===== config.mk =====
export PLATFORM = ihp-sg13g2
export DESIGN_NAME = pulse_stretcher_mc
export DESIGN_NICKNAME = d
export VERILOG_FILES = /design/src/rtl/pulse_stretcher_mc.sv
export SDC_FILE = /design/constraint.sdc
export NUM_CORES = 1
export LEC_CHECK = 0
export BUFFER_PORTS_ARGS = -buffer_cell sg13g2_buf_2
export CORE_ASPECT_RATIO = 1.25
export CORE_MARGIN = 20
export CORE_UTILIZATION = 50
export CTS_BUF_LIST = sg13g2_buf_16
export CTS_CLUSTER_DIAMETER = 30
export DETAILED_ROUTE_END_ITERATION = 10
export PLACE_DENSITY = 0.72
export REMOVE_ABC_BUFFERS = 1
export SETUP_SLACK_MARGIN = 0.1
export SYNTH_ARGS = -nofsm -noshare
export SYNTH_HDL_FRONTEND = slang
export SYNTH_SLANG_ARGS = --single-unit

===== constraint.sdc =====
create_clock -name clk -period 1.8 [get_ports clk]
set_input_delay 0.36 -clock clk [delete_from_list [all_inputs] [get_ports clk]]
set_output_delay 0.36 -clock clk [all_outputs]
set_load 0.005 [all_outputs]

===== src/rtl/pulse_stretcher_mc.sv =====
// pulse_stretcher_mc: multi-channel programmable pulse stretcher, one-shot or retriggerable per channel.
// Define PULSE_STRETCH_EDGE_EN to trigger on rising edges of pulse_in instead of its level.
module pulse_stretcher_mc #(
  parameter int CHANNELS    = 4,
  parameter int CNT_W       = 25,
  parameter int SEL_W       = 2,
  parameter int DEFAULT_LEN = 5000
) (
  input  logic                clk,
  input  logic                reset,
  input  logic [CHANNELS-1:0] pulse_in,
  input  logic [CHANNELS-1:0] mode,
  input  logic                len_we,
  input  logic [SEL_W-1:0]    len_sel,
  input  logic [CNT_W-1:0]    len_data,
  output logic [CHANNELS-1:0] pulse_out,
  output logic [CHANNELS-1:0] done,
  output logic                busy
);
  logic [CNT_W-1:0]    cnt_q [CHANNELS];
  logic [CNT_W-1:0]    cnt_d [CHANNELS];
  logic [CNT_W-1:0]    len_q [CHANNELS];
  logic [CNT_W-1:0]    len_d [CHANNELS];
  logic [CHANNELS-1:0] trig, pulse_out_d, pulse_out_q, done_d, done_q;
  logic                busy_d, busy_q;
`ifdef PULSE_STRETCH_EDGE_EN
  logic [CHANNELS-1:0] prev_q, prev_d;
  assign prev_d = pulse_in;
  assign trig   = pulse_in & ~prev_q;
  always_ff @(posedge clk) prev_q <= reset ? '0 : prev_d;
`else
  assign trig = pulse_in;
`endif
  // Loads read the registered length, so a same-cycle write only affects later loads.
  always_comb begin
    for (int i = 0; i < CHANNELS; i++) begin
      cnt_d[i] = (trig[i] && len_q[i] != '0 && (cnt_q[i] == '0 || mode[i])) ? len_q[i] :
                 (cnt_q[i] != '0) ? cnt_q[i] - CNT_W'(1) : '0;
      len_d[i] = (len_we && int'(len_sel) == i) ? len_data : len_q[i];
      pulse_out_d[i] = cnt_d[i] != '0;
      done_d[i] = cnt_q[i] != '0 && cnt_d[i] == '0;
    end
  end
  assign busy_d = |pulse_out_d;
  always_ff @(posedge clk) begin
    for (int i = 0; i < CHANNELS; i++) begin
      cnt_q[i] <= reset ? '0 : cnt_d[i];
      len_q[i] <= reset ? CNT_W'(DEFAULT_LEN) : len_d[i];
    end
    pulse_out_q <= reset ? '0 : pulse_out_d;
    done_q      <= reset ? '0 : done_d;
    busy_q      <= reset ? 1'b0 : busy_d;
  end
  assign pulse_out = pulse_out_q;
  assign done      = done_q;
  assign busy      = busy_q;
endmodule


* Word-level counts from Yosys, hierarchy flattened *
Memories as Yosys holds them, arrays and structs flattened.
Cells that the tools add are included.

cells by class
  reductions and logical operators = 42
  equality and inequality tests = 3
  mux-type cells = 20
  add/subtract/negate cells = 4

operator list
  kind                   number
  $mux 25                20
  $reduce_bool 25->1     12
  $logic_not 25->1       8
  $sub 25x1->25 const B  4
  $logic_and 1x1->1      16
  $eq 2x2->1 const B     2
  $logic_or 1x1->1       4
  $reduce_or 4->1        1
  $eq 2x1->1 const B     1
  $logic_not 2->1        1

word-level totals
  memories = 2
  memory bits (writable) = 200
  output and inout port bits = 9
  register bits after elaboration = 9
  word-level logic and storage cells = 74

memories
  name   depth  bits a word  read ports  clocked after Yosys merged registers in  wr ports  RTL line  RTL
  cnt_q  4      25           4           0                                        4         20        logic [CNT_W-1:0] cnt_q [CHANNELS];
  len_q  4      25           4           0                                        4         22        logic [CNT_W-1:0] len_q [CHANNELS];

* Depth between registers and ports, before layout *
Gate-level depths: netlist of the first run.

  depth after elaboration = 6
  mapped depth = 12
  mapped depth without buffers = 8

* Worst setup path after synthesis of the first run *
Ideal clock, no wire load.

  path kind = reg2reg
  start = mem cnt_q[1][12]
  end = reg busy_q, in the netlist busy
  setup time = 127 ps
  clock period less this slack = 1781 ps
  buffers on the path = 2
  data required time = 1673 ps
  setup slack = 19 ps
  arrival = 1654 ps
  cell stages (with the launch flop) = 11
  path through = dfrbpq_1 -> or4_1 -> buf_1 -> nor4_2 -> a21o_1 -> and3_1 -> buf_4 -> mux2_1 -> or2_1 -> nor4_1 -> a21oi_1

RTL lines
  item                  RTL line  RTL
  from (decl)           20
  to (signal assigned)  52        busy_q <= reset ? 1'b0 : busy_d;
  to (decl)             25        logic busy_d, busy_q;

==> impl_results.md, run 1 <==
- Run status: complete, no violations
- Setup repair after global routing missed its margin: true
- Synth warnings: 1
- Global Route Metal4 Usage: 0.296%
- # placed instances: about 1.5k
- Most used routing layer: Metal2
- Mean Syn Cell Area: approximately 16 um2
- Post-route total power: 0.0201 W
- Transition time at the pin with the least slew margin: 305 ps
- Global-route wire length before repair: 62.7 mm
- Number of detailed-route iterations in the first pass: 4
- CP arrival: between 1500 and 2000 ps
- Cell area after synthesis: a little under 0.02 mm2
- CP Capture Type: register
- Starting utilization of the core area: 51.2%
- Sink count of the clock tree: roughly 210
- WL/cell: between 20 and 30 um
- Critical Path Start Type: register
- Level count of the clock H-tree: 3
- Reported max-cap violation count: 0
- Final cell count without fillers: 1622
- Worst-Skew Late Latency: 270 ps
- Number of vias per cell after detailed routing: 5.96
- Switching portion of total power: around 26%
- DIE HEIGHT: roughly 260 um
- Internal cell power: 0.0149 W
- Clock Tree Buf Depth: 3
- Overall routed net length: a little over 40 mm
- Antenna cells: 0
- Tot GR Track Use: 9.39%
- R2R Setup Slk: slightly below 60 ps
- Hold crit path type: reg -> reg
- Fraction of power consumed by the clock network: between 30 and 40%
- Yosys reg bits: between 200 and 250
- Proportion of power drawn by flip-flops and latches: between 30 and 40%
- Number of nets with antenna violations after routing: 0
- Path type of the worst setup path: reg -> reg
- Static Leak: 962 nW
- Count of endpoints failing hold in the final timing report: 0
- Overall die width: about 220 um
- Largest fanout of any net on the critical path: 3
- Cells taking the most area after synthesis: sg13g2_dfrbpq_1 (53%), sg13g2_nand2_1 (7.1%), sg13g2_a21oi_1 (4.7%)
- Time the final worst path needs with I/O delays and setup: ~1700 ps
- Number of max-fanout violations in the final report: 0
- Via Count: between 9k and 10k
- Fraction of final layout cells with drive strength greater than 1: 13.4%
- Largest net degree at the start of global routing: 9
- Die Footprint: approximately 0.056 mm2
- Final Setup Violations: 0
- TritonCTS Buffers: just under 60
- Fillers: approximately 1.8k
- Clock tree from TritonCTS: done
- Area inside the core boundary: roughly 0.038 mm2
- Routability cong.: around 0.48
- Dominant cell by count in the synthesized netlist: sg13g2_dfrbpq_1
- Synth Flop Type: sg13g2_dfrbpq_1
- Post-route setup TNS: 0 ps
- Part of the total power dissipated in combinational logic: between 20% and 30%
- Post-Syn Instances: approximately 1.2k
- Hold-fix buffer count after cts: 0
- Clk pin slew, worst setup/hold paths: 20 ps
- Endpoint required time on the critical path: 1940 ps
- Part of the Yosys area used for sequential elements: a little over half
- Total I/O pin count: between 40 and 50
- Clock tree root buffer cell: sg13g2_buf_16
- Number of distinct library cell variants in the gate-level netlist after synthesis: 34
- Buffers on Ports: between 40 and 50
- Remaining max-slew budget at the tightest pin: 87.8%
- Final Max Slew Viols: 0
- DRC violation count after routing: 0
- Switching power of the nets: between 0.005 and 0.006 W
- Tap cells: 0
- Share of Yosys cell area claimed by the top area cell type: 52.6%
- F_max: 574 MHz
- Max VDD drop: ~0.013 V
- Via count of the first global-routing pass: about 9.4k
- Post-synthesis to final-layout area growth: 31.1%
- Number of antenna violations at the first check in global routing: 0
- Number of nets in the layout: approximately 1.6k
- Sum of net half-perimeters after detailed placement: about 30 mm
- Core Rows: 57
- Hold slack final: ~310 ps
- Final design area excluding fillers: 0.0255 mm2
- Area of placed instances: around 0.022 mm2
- Largest area contributor in the synthesized netlist: sg13g2_dfrbpq_1
- Most numerous cell types in the synthesized netlist: sg13g2_dfrbpq_1 (209), sg13g2_nand2_1 (191), sg13g2_nor2_1 (118)
- Final critical-path share of the clock period: between 90% and 100%
- Metal2 layer usage reported by global route: a little over a quarter
- Power density over the cells: about 800 mW/mm2
- Worst Skew: roughly 7.5 ps
- Metal3 GRT Util: about an eighth
- Sum of overflow across all layers after global routing: 0
- Number of DRC markers in iteration 0: 627
[worst max-delay path: stages (launching register included)]
cell and delay (ps):
sg13g2_dfrbpq_2 190, sg13g2_nor4_2 200, sg13g2_nand4_1 190, sg13g2_or4_1 280
sg13g2_and2_1 90, sg13g2_a221oi_1 210, sg13g2_o21ai_1 140, sg13g2_nor4_2 210
sg13g2_a21oi_1 90
[worst paths after layout]
kind                  to   startpoint  cells past startpoint
max                 busy  len_q[2][1]                      8
min          len_q[2][2]  len_q[2][2]                      2
max reg2reg         busy  len_q[2][1]                      8
min reg2reg  len_q[2][2]  len_q[2][2]                      2
[power groups by stage]
stage	registers, W	logic [W]	clock network, W
global route	0.00802	0.00518	0.00769
CTS	0.00792	0.00439	0.00748
detailed placement	0.00796	0.00420	0
global placement	0.00793	0.00415	0
finish	0.00795	0.00470	0.00745
floorplan	0.00787	0.00296	0
[metrics by stage]
step | setup slack, ps | util [%]
detailed placement | -5.07 | 57.2
global placement | 22.3 | 57.2
CTS | 79.5 | 66.4
finish | 59.1 | 67.2
global route | -60.5 | 67.2
floorplan | -246 | -
[cells in the final DEF, fill, tap and decap left out, types with 18 or more instances in the layout]
master,n
sg13g2_nand2b_1,18
sg13g2_o21ai_1,39
sg13g2_a22oi_1,82
sg13g2_nor4_1,26
sg13g2_a21oi_1,98
sg13g2_nor3_1,28
sg13g2_xor2_1,32
sg13g2_buf_16,65
sg13g2_xnor2_1,30
sg13g2_mux2_1,23
sg13g2_nor2b_1,22
sg13g2_tiehi,209
sg13g2_nand2_1,187
sg13g2_buf_1,142
sg13g2_dfrbpq_1,199
sg13g2_buf_2,68
sg13g2_or2_1,33
sg13g2_nor2_1,116
sg13g2_inv_1,32
[registers in the layout, summed over array words and instances, names as in the netlist]
register	count
len_q	100
pulse_out	4
cnt_q	100
done	4
busy	1
[kinds of logic after synthesis]
family | after synthesis | share of synthesized area (%)
buffers and inverters | 108 | 4.22
xor gates and xnor gates | 62 | 4.63
other | 1 | 0.0373
and+or+nand+nor | 546 | 24.4
AOI/OAI and AO/OA | 233 | 11.9
muxes | 23 | 2.15
DFF | 209 | 52.6
[area by class of cell]
cell class | count | area (um2) | area share [%]
timing repair buffer | 215 | 1750 | 6.85
inverter | 19 | 103 | 0.406
sequential | 209 | 10300 | 40.2
tie | 209 | 1520 | 5.95
multi-input combinational | 864 | 8590 | 33.7
clock inverter | 41 | 332 | 1.30
clock buffer | 65 | 2950 | 11.6
[layer usage]
metal	vias to the layer above	routed length, um
Metal1	4884	-
Metal2	4422	23200
Metal5	-	0
Metal3	354	15200
Metal4	0	2280
[what timing repair did]
item                       in CTS  in global routing
pin swaps                      14                 23
gates resized for setup        17                 41
cloned                          0                  0
setup endpoints to repair      30                 73
setup buffers                  17                 15
(Power assumes the default switching activity.)
==> run 2, diff against run 1 <==
--- a/config.mk
+++ b/config.mk
@@ -6,13 +6,13 @@
 export NUM_CORES = 1
 export LEC_CHECK = 0
 export BUFFER_PORTS_ARGS = -buffer_cell sg13g2_buf_2
-export CORE_ASPECT_RATIO = 1.25
+export CORE_ASPECT_RATIO = 1.5
 export CORE_MARGIN = 20
 export CORE_UTILIZATION = 50
 export CTS_BUF_LIST = sg13g2_buf_16
 export CTS_CLUSTER_DIAMETER = 30
 export DETAILED_ROUTE_END_ITERATION = 10
-export PLACE_DENSITY = 0.72
+export PLACE_DENSITY = 0.69
 export REMOVE_ABC_BUFFERS = 1
 export SETUP_SLACK_MARGIN = 0.1
 export SYNTH_ARGS = -nofsm -noshare
==> constraint.sdc (replaced) <==
create_clock -name clk -period 1.61 [get_ports clk]
set_input_delay 0.322 -clock clk [delete_from_list [all_inputs] [get_ports clk]]
set_output_delay 0.322 -clock clk [all_outputs]
set_load 0.005 [all_outputs]
==> impl_results.md, run 2 (synthesis results as in run 1) <==
- Tap cells: 0
- Commonest cells after routing, fill and taps aside: sg13g2_buf_1 (283), sg13g2_tiehi (209), sg13g2_dfrbpq_1 (201)
- Sum of overflow across all layers after global routing: 0
- Global Route Metal4 Usage: less than 1%
- Overall routed net length: between 40 and 50 mm
- Area of all sequential standard cells: slightly above 0.01 mm2
- Hold crit path type: in -> reg
- Reported max-cap violation count: 0
- Clk pin slew, worst setup/hold paths: 20 ps
- Run status: complete, but fails checks
- TritonCTS Buffers: between 50 and 60
- Largest net degree at the start of global routing: 9
- Most common library cell in the layout ignoring fill and taps: sg13g2_buf_1
- Number of DRC markers in iteration 0: between 600 and 700
- Crit-path slowest cell: sg13g2_or4_1
- Beginning of the worst register-to-register path: cnt_q[1][5]
- Clock Tree Buf Depth: 3
- Clock tree from TritonCTS: done
- Most used routing layer: Metal2
- Area inside the core boundary: between 0.03 and 0.04 mm2
- Count of endpoints failing hold in the final timing report: 0
- CP arrival: roughly 1900 ps
- Core Rows: 63
- Via count of the first global-routing pass: between 9k and 10k
- R2R Setup Slk: -140 ps
- Metal3 GRT Util: approximately 13%
- Level count of the clock H-tree: 3
- Post-synthesis to final-layout area growth: 41.4%
- Worst-Skew Late Latency: about 270 ps
- Path type of the worst setup path: reg -> reg
- Via Count: around 10k
- Buffers on Ports: between 40 and 50
- Tot GR Track Use: 9.94%
- Static Leak: approximately 890 nW
- Failing checks: setup timing
- DRC violation count after routing: 0
- Fillers: between 1.5k and 2k
- Critical Path Start Type: register
- Remaining max-slew budget at the tightest pin: approximately nine tenths
- CP startpoint: cnt_q[1][5]
- Clock tree root buffer cell: sg13g2_buf_16
- Worst Skew: about 8.5 ps
- DIE HEIGHT: roughly 280 um
- WL/cell: between 20 and 25 um
- Sink count of the clock tree: ~210
- Die Footprint: around 0.057 mm2
- Overall die width: 201 um
- Hold-fix buffer count after cts: 0
- CP Capture Type: register
- Top Registers: cnt_q: 100 flops, len_q: 100 flops
- Layout Utilization: between 70% and 80%
- Max VDD drop: approximately 0.013 V
- Destination of the worst register-to-register timing path: pulse_out[1]
- Number of nets with antenna violations after routing: 0
- Number of max-fanout violations in the final report: 0
- Worst hold path endpoint: len_q[2][24]
- Number of vias per cell after detailed routing: around 5.7
- Worst hold start: len_data[24]
- Time the final worst path needs with I/O delays and setup: 1750 ps
- Power density over the cells: 855 mW/mm2
- Final Max Slew Viols: 0
- F_max: around 570 MHz
- Metal2 layer usage reported by global route: ~27%
- Post-route total power: 0.0235 W
- Total I/O pin count: between 40 and 50
- Setup ws final: -139 ps
- Final critical-path share of the clock period: 109%
- Number of antenna violations at the first check in global routing: 0
- Antenna cells: 0
- Hold-critical path depth: 3
- Largest fanout of any net on the critical path: 6
- Slowest cell delay on critical path: between 200 and 250 ps
- Multi-input gate area in the final layout: a little under 0.009 mm2
- Setup repair after global routing missed its margin: true
- Routability cong.: around 0.51
- Fraction of final layout cells with drive strength greater than 1: approximately 17%
- Transition time at the pin with the least slew margin: between 200 and 300 ps
- Number of nets in the layout: 1800
- Reg2reg path depth: 10
- Ordered cell list for the critical path: or4_1, nor4_2, buf_2, buf_1, nand4_1, xnor2_1, a21o_1, or2_1, or3_1, nor2b_2
- Number of detailed-route iterations in the first pass: 5
- Endpoint required time on the critical path: between 1500 and 2000 ps
- Global-route wire length before repair: roughly 66 mm
- Final Setup Violations: 11
- Starting utilization of the core area: approximately 51%
- Sum of net half-perimeters after detailed placement: approximately 32 mm
run 2: changes by cell type in the layout (fill, tap and decap cells not counted), moves of 10 or more:
cell	delta
sg13g2_nor4_1	-18
sg13g2_buf_8	+17
sg13g2_nor4_2	+18
sg13g2_buf_2	+18
sg13g2_buf_4	+10
sg13g2_buf_1	+141
run 2: through the flow:
step                      hold slack [ps]  setup slack [ps]  std cells  instance area, um2  TNS, ps
after global routing                  261              -259       1800               27500    -2700
after global placement                301              -241       1637               22900    -2080
after floorplan                       275              -436       1301               20200   -13110
after CTS                             263             -77.0       1766               26600     -299
final                                 286              -139       1800               27500     -606
after detailed placement              308              -249       1637               22900    -3760
run 2: report_power, final:
part	internal, W	switching, W
Combinational	0.00327	0.00346
Clock	0.00579	0.00222
Sequential	0.00834	0.000439
Total	0.0174	0.00612
run 2: repair_timing:
item                                   in CTS  in global routing
setup endpoints to repair                  87                102
endpoints found under the hold margin       0                  0
setup buffers                              35                 34
pin swaps                                  46                 65
gates resized for setup                    57                 98
run 2: layout make-up:
| cell class | count | area share, % |
|---|---|---|
| Clock buffer | 63 | 10.4 |
| Clock inverter | 31 | 0.897 |
| Inverter | 19 | 0.376 |
| Multi-Input combinational cell | 864 | 32.2 |
| Sequential cell | 209 | 37.3 |
| Tie cell | 209 | 5.52 |
| Timing Repair Buffer | 405 | 13.3 |
run 2: critical path, delay by kind of cell, from the launching register on:
kind,cells,cell delay [ps]
AO/OA/AOI/OAI,1,140
XOR/XNOR,1,140
buffers and inverters,2,230
flip-flops,1,170
AND/OR/NAND/NOR,6,940
run 2: how the worst max path moves through the flow:
stage,end,slack (ps),depth (start not counted)
floorplan,busy,-440,8
global placement,pulse_out[1],-240,9
detailed placement,busy,-250,9
CTS,pulse_out[1],-80,10
global route,busy,-260,13
finish,pulse_out[1],-140,10
run 2: metal layers:
layer	vias up	part of all wire [%]	routed length, um
Metal5	-	0	0
Metal4	0	6.2	2760
Metal3	377	37	16500
Metal2	4690	57	25300
Metal1	5266	-	-
==> run 3, diff against run 2 <==
--- a/config.mk
+++ b/config.mk
@@ -14,7 +14,7 @@
 export DETAILED_ROUTE_END_ITERATION = 10
 export PLACE_DENSITY = 0.69
 export REMOVE_ABC_BUFFERS = 1
-export SETUP_SLACK_MARGIN = 0.1
+export SETUP_SLACK_MARGIN = 0.5
 export SYNTH_ARGS = -nofsm -noshare
 export SYNTH_HDL_FRONTEND = slang
 export SYNTH_SLANG_ARGS = --single-unit
==> impl_results.md, run 3 (synthesis results as in run 1) <==
- Hold slack final: approximately 300 ps
- Count of endpoints failing hold in the final timing report: 0
- Post-synthesis to final-layout area growth: 43.7%
- Max VDD drop: 0.00936 V
- Number of nets with antenna violations after routing: 0
- F_max: ~540 MHz
- DIE HEIGHT: 282 um
- CP arrival: ~2000 ps
- Global-route wire length before repair: between 60 and 70 mm
- Most common library cell in the layout ignoring fill and taps: sg13g2_buf_1
- DRC violation count after routing: 0
- Metal4 wire length: around 3 mm
- Metal2 wire length: roughly 26 mm
- Reported max-cap violation count: 0
- Final critical-path share of the clock period: 115%
- Post-route total power: 0.0239 W
- Buffers on Ports: 46
- Overall die width: slightly above 200 um
- Number of nets in the layout: roughly 1.8k
- Sink count of the clock tree: between 200 and 250
- Run status: complete, but fails checks
- Failing checks: setup timing
- Post-route setup TNS: -1830 ps
- Number of max-fanout violations in the final report: 0
- Transition time at the pin with the least slew margin: about 270 ps
- Ordered cell list for the critical path: or4_1, nor4_2, buf_2, buf_1, buf_2, nand2_2, mux2_1, mux2_1, or2_1, or3_1, nor2b_2
- Number of vias per cell after detailed routing: about 5.8
- Level count of the clock H-tree: 3
- Worst hold start: len_data[22]
- Via count of the first global-routing pass: just over 10k
- Beginning of the worst register-to-register path: cnt_q[1][5]
- WL/cell: between 20 and 30 um
- Sum of overflow across all layers after global routing: 0
- Number of DRC markers in iteration 0: just over 700
- TritonCTS Buffers: 54
- Clock tree root buffer cell: sg13g2_buf_16
- Sum of net half-perimeters after detailed placement: approximately 32 mm
- Slowest cell delay on critical path: 240 ps
- Total I/O pin count: 47
- Worst hold path endpoint: len_q[3][22]
- Die Footprint: approximately 0.057 mm2
- Metal3 Wirelength: 16.6 mm
- Count of buffer and inverter cells on the critical path: 3
- Worst Skew: roughly 5.9 ps
- Number of detailed-route iterations in the first pass: 5
- Tot GR Track Use: 10.5%
- Time the final worst path needs with I/O delays and setup: 1860 ps
- Tap cells: 0
- Final Setup Violations: 23
- Endpoint required time on the critical path: 1750 ps
- Clock tree from TritonCTS: done
- Final Max Slew Viols: 0
- Largest fanout of any net on the critical path: 6
- Routability cong.: ~0.5
- Setup repair after global routing missed its margin: true
- Starting utilization of the core area: 50.8%
- R2R Setup Slk: -250 ps
- Post-place setup slack: -249 ps
- Category of cells accounting for the largest share of critical-path delay: simple AND/OR/NAND/NOR gates
- Hold-critical path depth: 3
- Clk pin slew, worst setup/hold paths: 20 ps
- Clock Tree Buf Depth: 3
- Static Leak: between 800 and 900 nW
- Core Rows: 63
- Highest Signal Layer: Metal5
- Crit-path slowest cell: sg13g2_or4_1
- Worst-Skew Late Latency: between 200 and 300 ps
- Reg2reg path depth: 11
- Number of antenna violations at the first check in global routing: 0
- Overall routed net length: about 46 mm
- Critical Path Start Type: register
- Remaining max-slew budget at the tightest pin: between 80% and 90%
- CP Capture Type: register
- Hold crit path type: in -> reg
- Destination of the worst register-to-register timing path: pulse_out[1]
- Antenna cells: 0
- Top Registers: cnt_q: 100 flops, len_q: 100 flops
- Power density over the cells: approximately 860 mW/mm2
- Via Count: between 10k and 15k
- Setup ws final: -246 ps
- Area inside the core boundary: 0.0383 mm2
- Largest net degree at the start of global routing: 9
- Commonest cells after routing, fill and taps aside: sg13g2_buf_1 (299), sg13g2_tiehi (209), sg13g2_dfrbpq_1 (197)
- Path type of the worst setup path: reg -> reg
- Fraction of final layout cells with drive strength greater than 1: around 18%
## run 3: cell count changes in the layout (fill, tap and decap cells not counted), sizes merged
cell,delta
buf,+20
## run 3: final cells by class
type	count	area, um2
fillers	1637	10300
flip-flops and latches	209	10300
multi-input cells	864	8930
repair buffers	425	4040
clock buffers	63	2860
tie cells	209	1520
clock inverters	31	247
inverters	19	103
## run 3: per-layer routing
layer	track usage (%)	vias up
Metal4	0.403	10
Metal5	0	-
Metal1	-	5310
Metal3	13.8	437
Metal2	29.0	4824
## run 3: how the worst max path moves through the flow
stage / to / slack (ps) / cells past startpoint / from
detailed placement: busy / -250 / 9 / cnt_q[1][12]
global placement: pulse_out[1] / -240 / 9 / cnt_q[1][13]
CTS: pulse_out[1] / -70 / 10 / cnt_q[1][5]
global route: pulse_out[1] / -300 / 11 / cnt_q[1][5]
floorplan: busy / -440 / 8 / cnt_q[2][1]
finish: pulse_out[1] / -250 / 11 / cnt_q[1][5]
## run 3: stage by stage
step	area, um2	utilization, %	cells
finish	28000	73.0	1820
global route	28000	73.0	1820
CTS	27600	72.0	1796
detailed placement	22900	59.8	1637
global placement	22900	59.8	1637
floorplan	20200	-	1301
## run 3: timing repair
item                                    4_1_cts  5_1_grt
gates resized for setup                     151       45
setup buffers                                65       24
hold buffers                                  0        0
pin swaps                                   119       51
endpoints found under the setup margin      109      123
## run 3: worst reg2reg max path, delay by kind of cell, from the launching register on
kind                   cells  stage delay [ps]
flip-flops                 1              170
multiplexers               2              300
buffers and inverters      3              320
AND/OR/NAND/NOR            6              930
## run 3: report_power, final
part	switching, W	internal, W	total [W]
Combinational	0.00364	0.00349	0.00713
Clock	0.00222	0.00579	0.00800
Sequential	0.000438	0.00835	0.00879
Total	0.00629	0.0176	0.0239
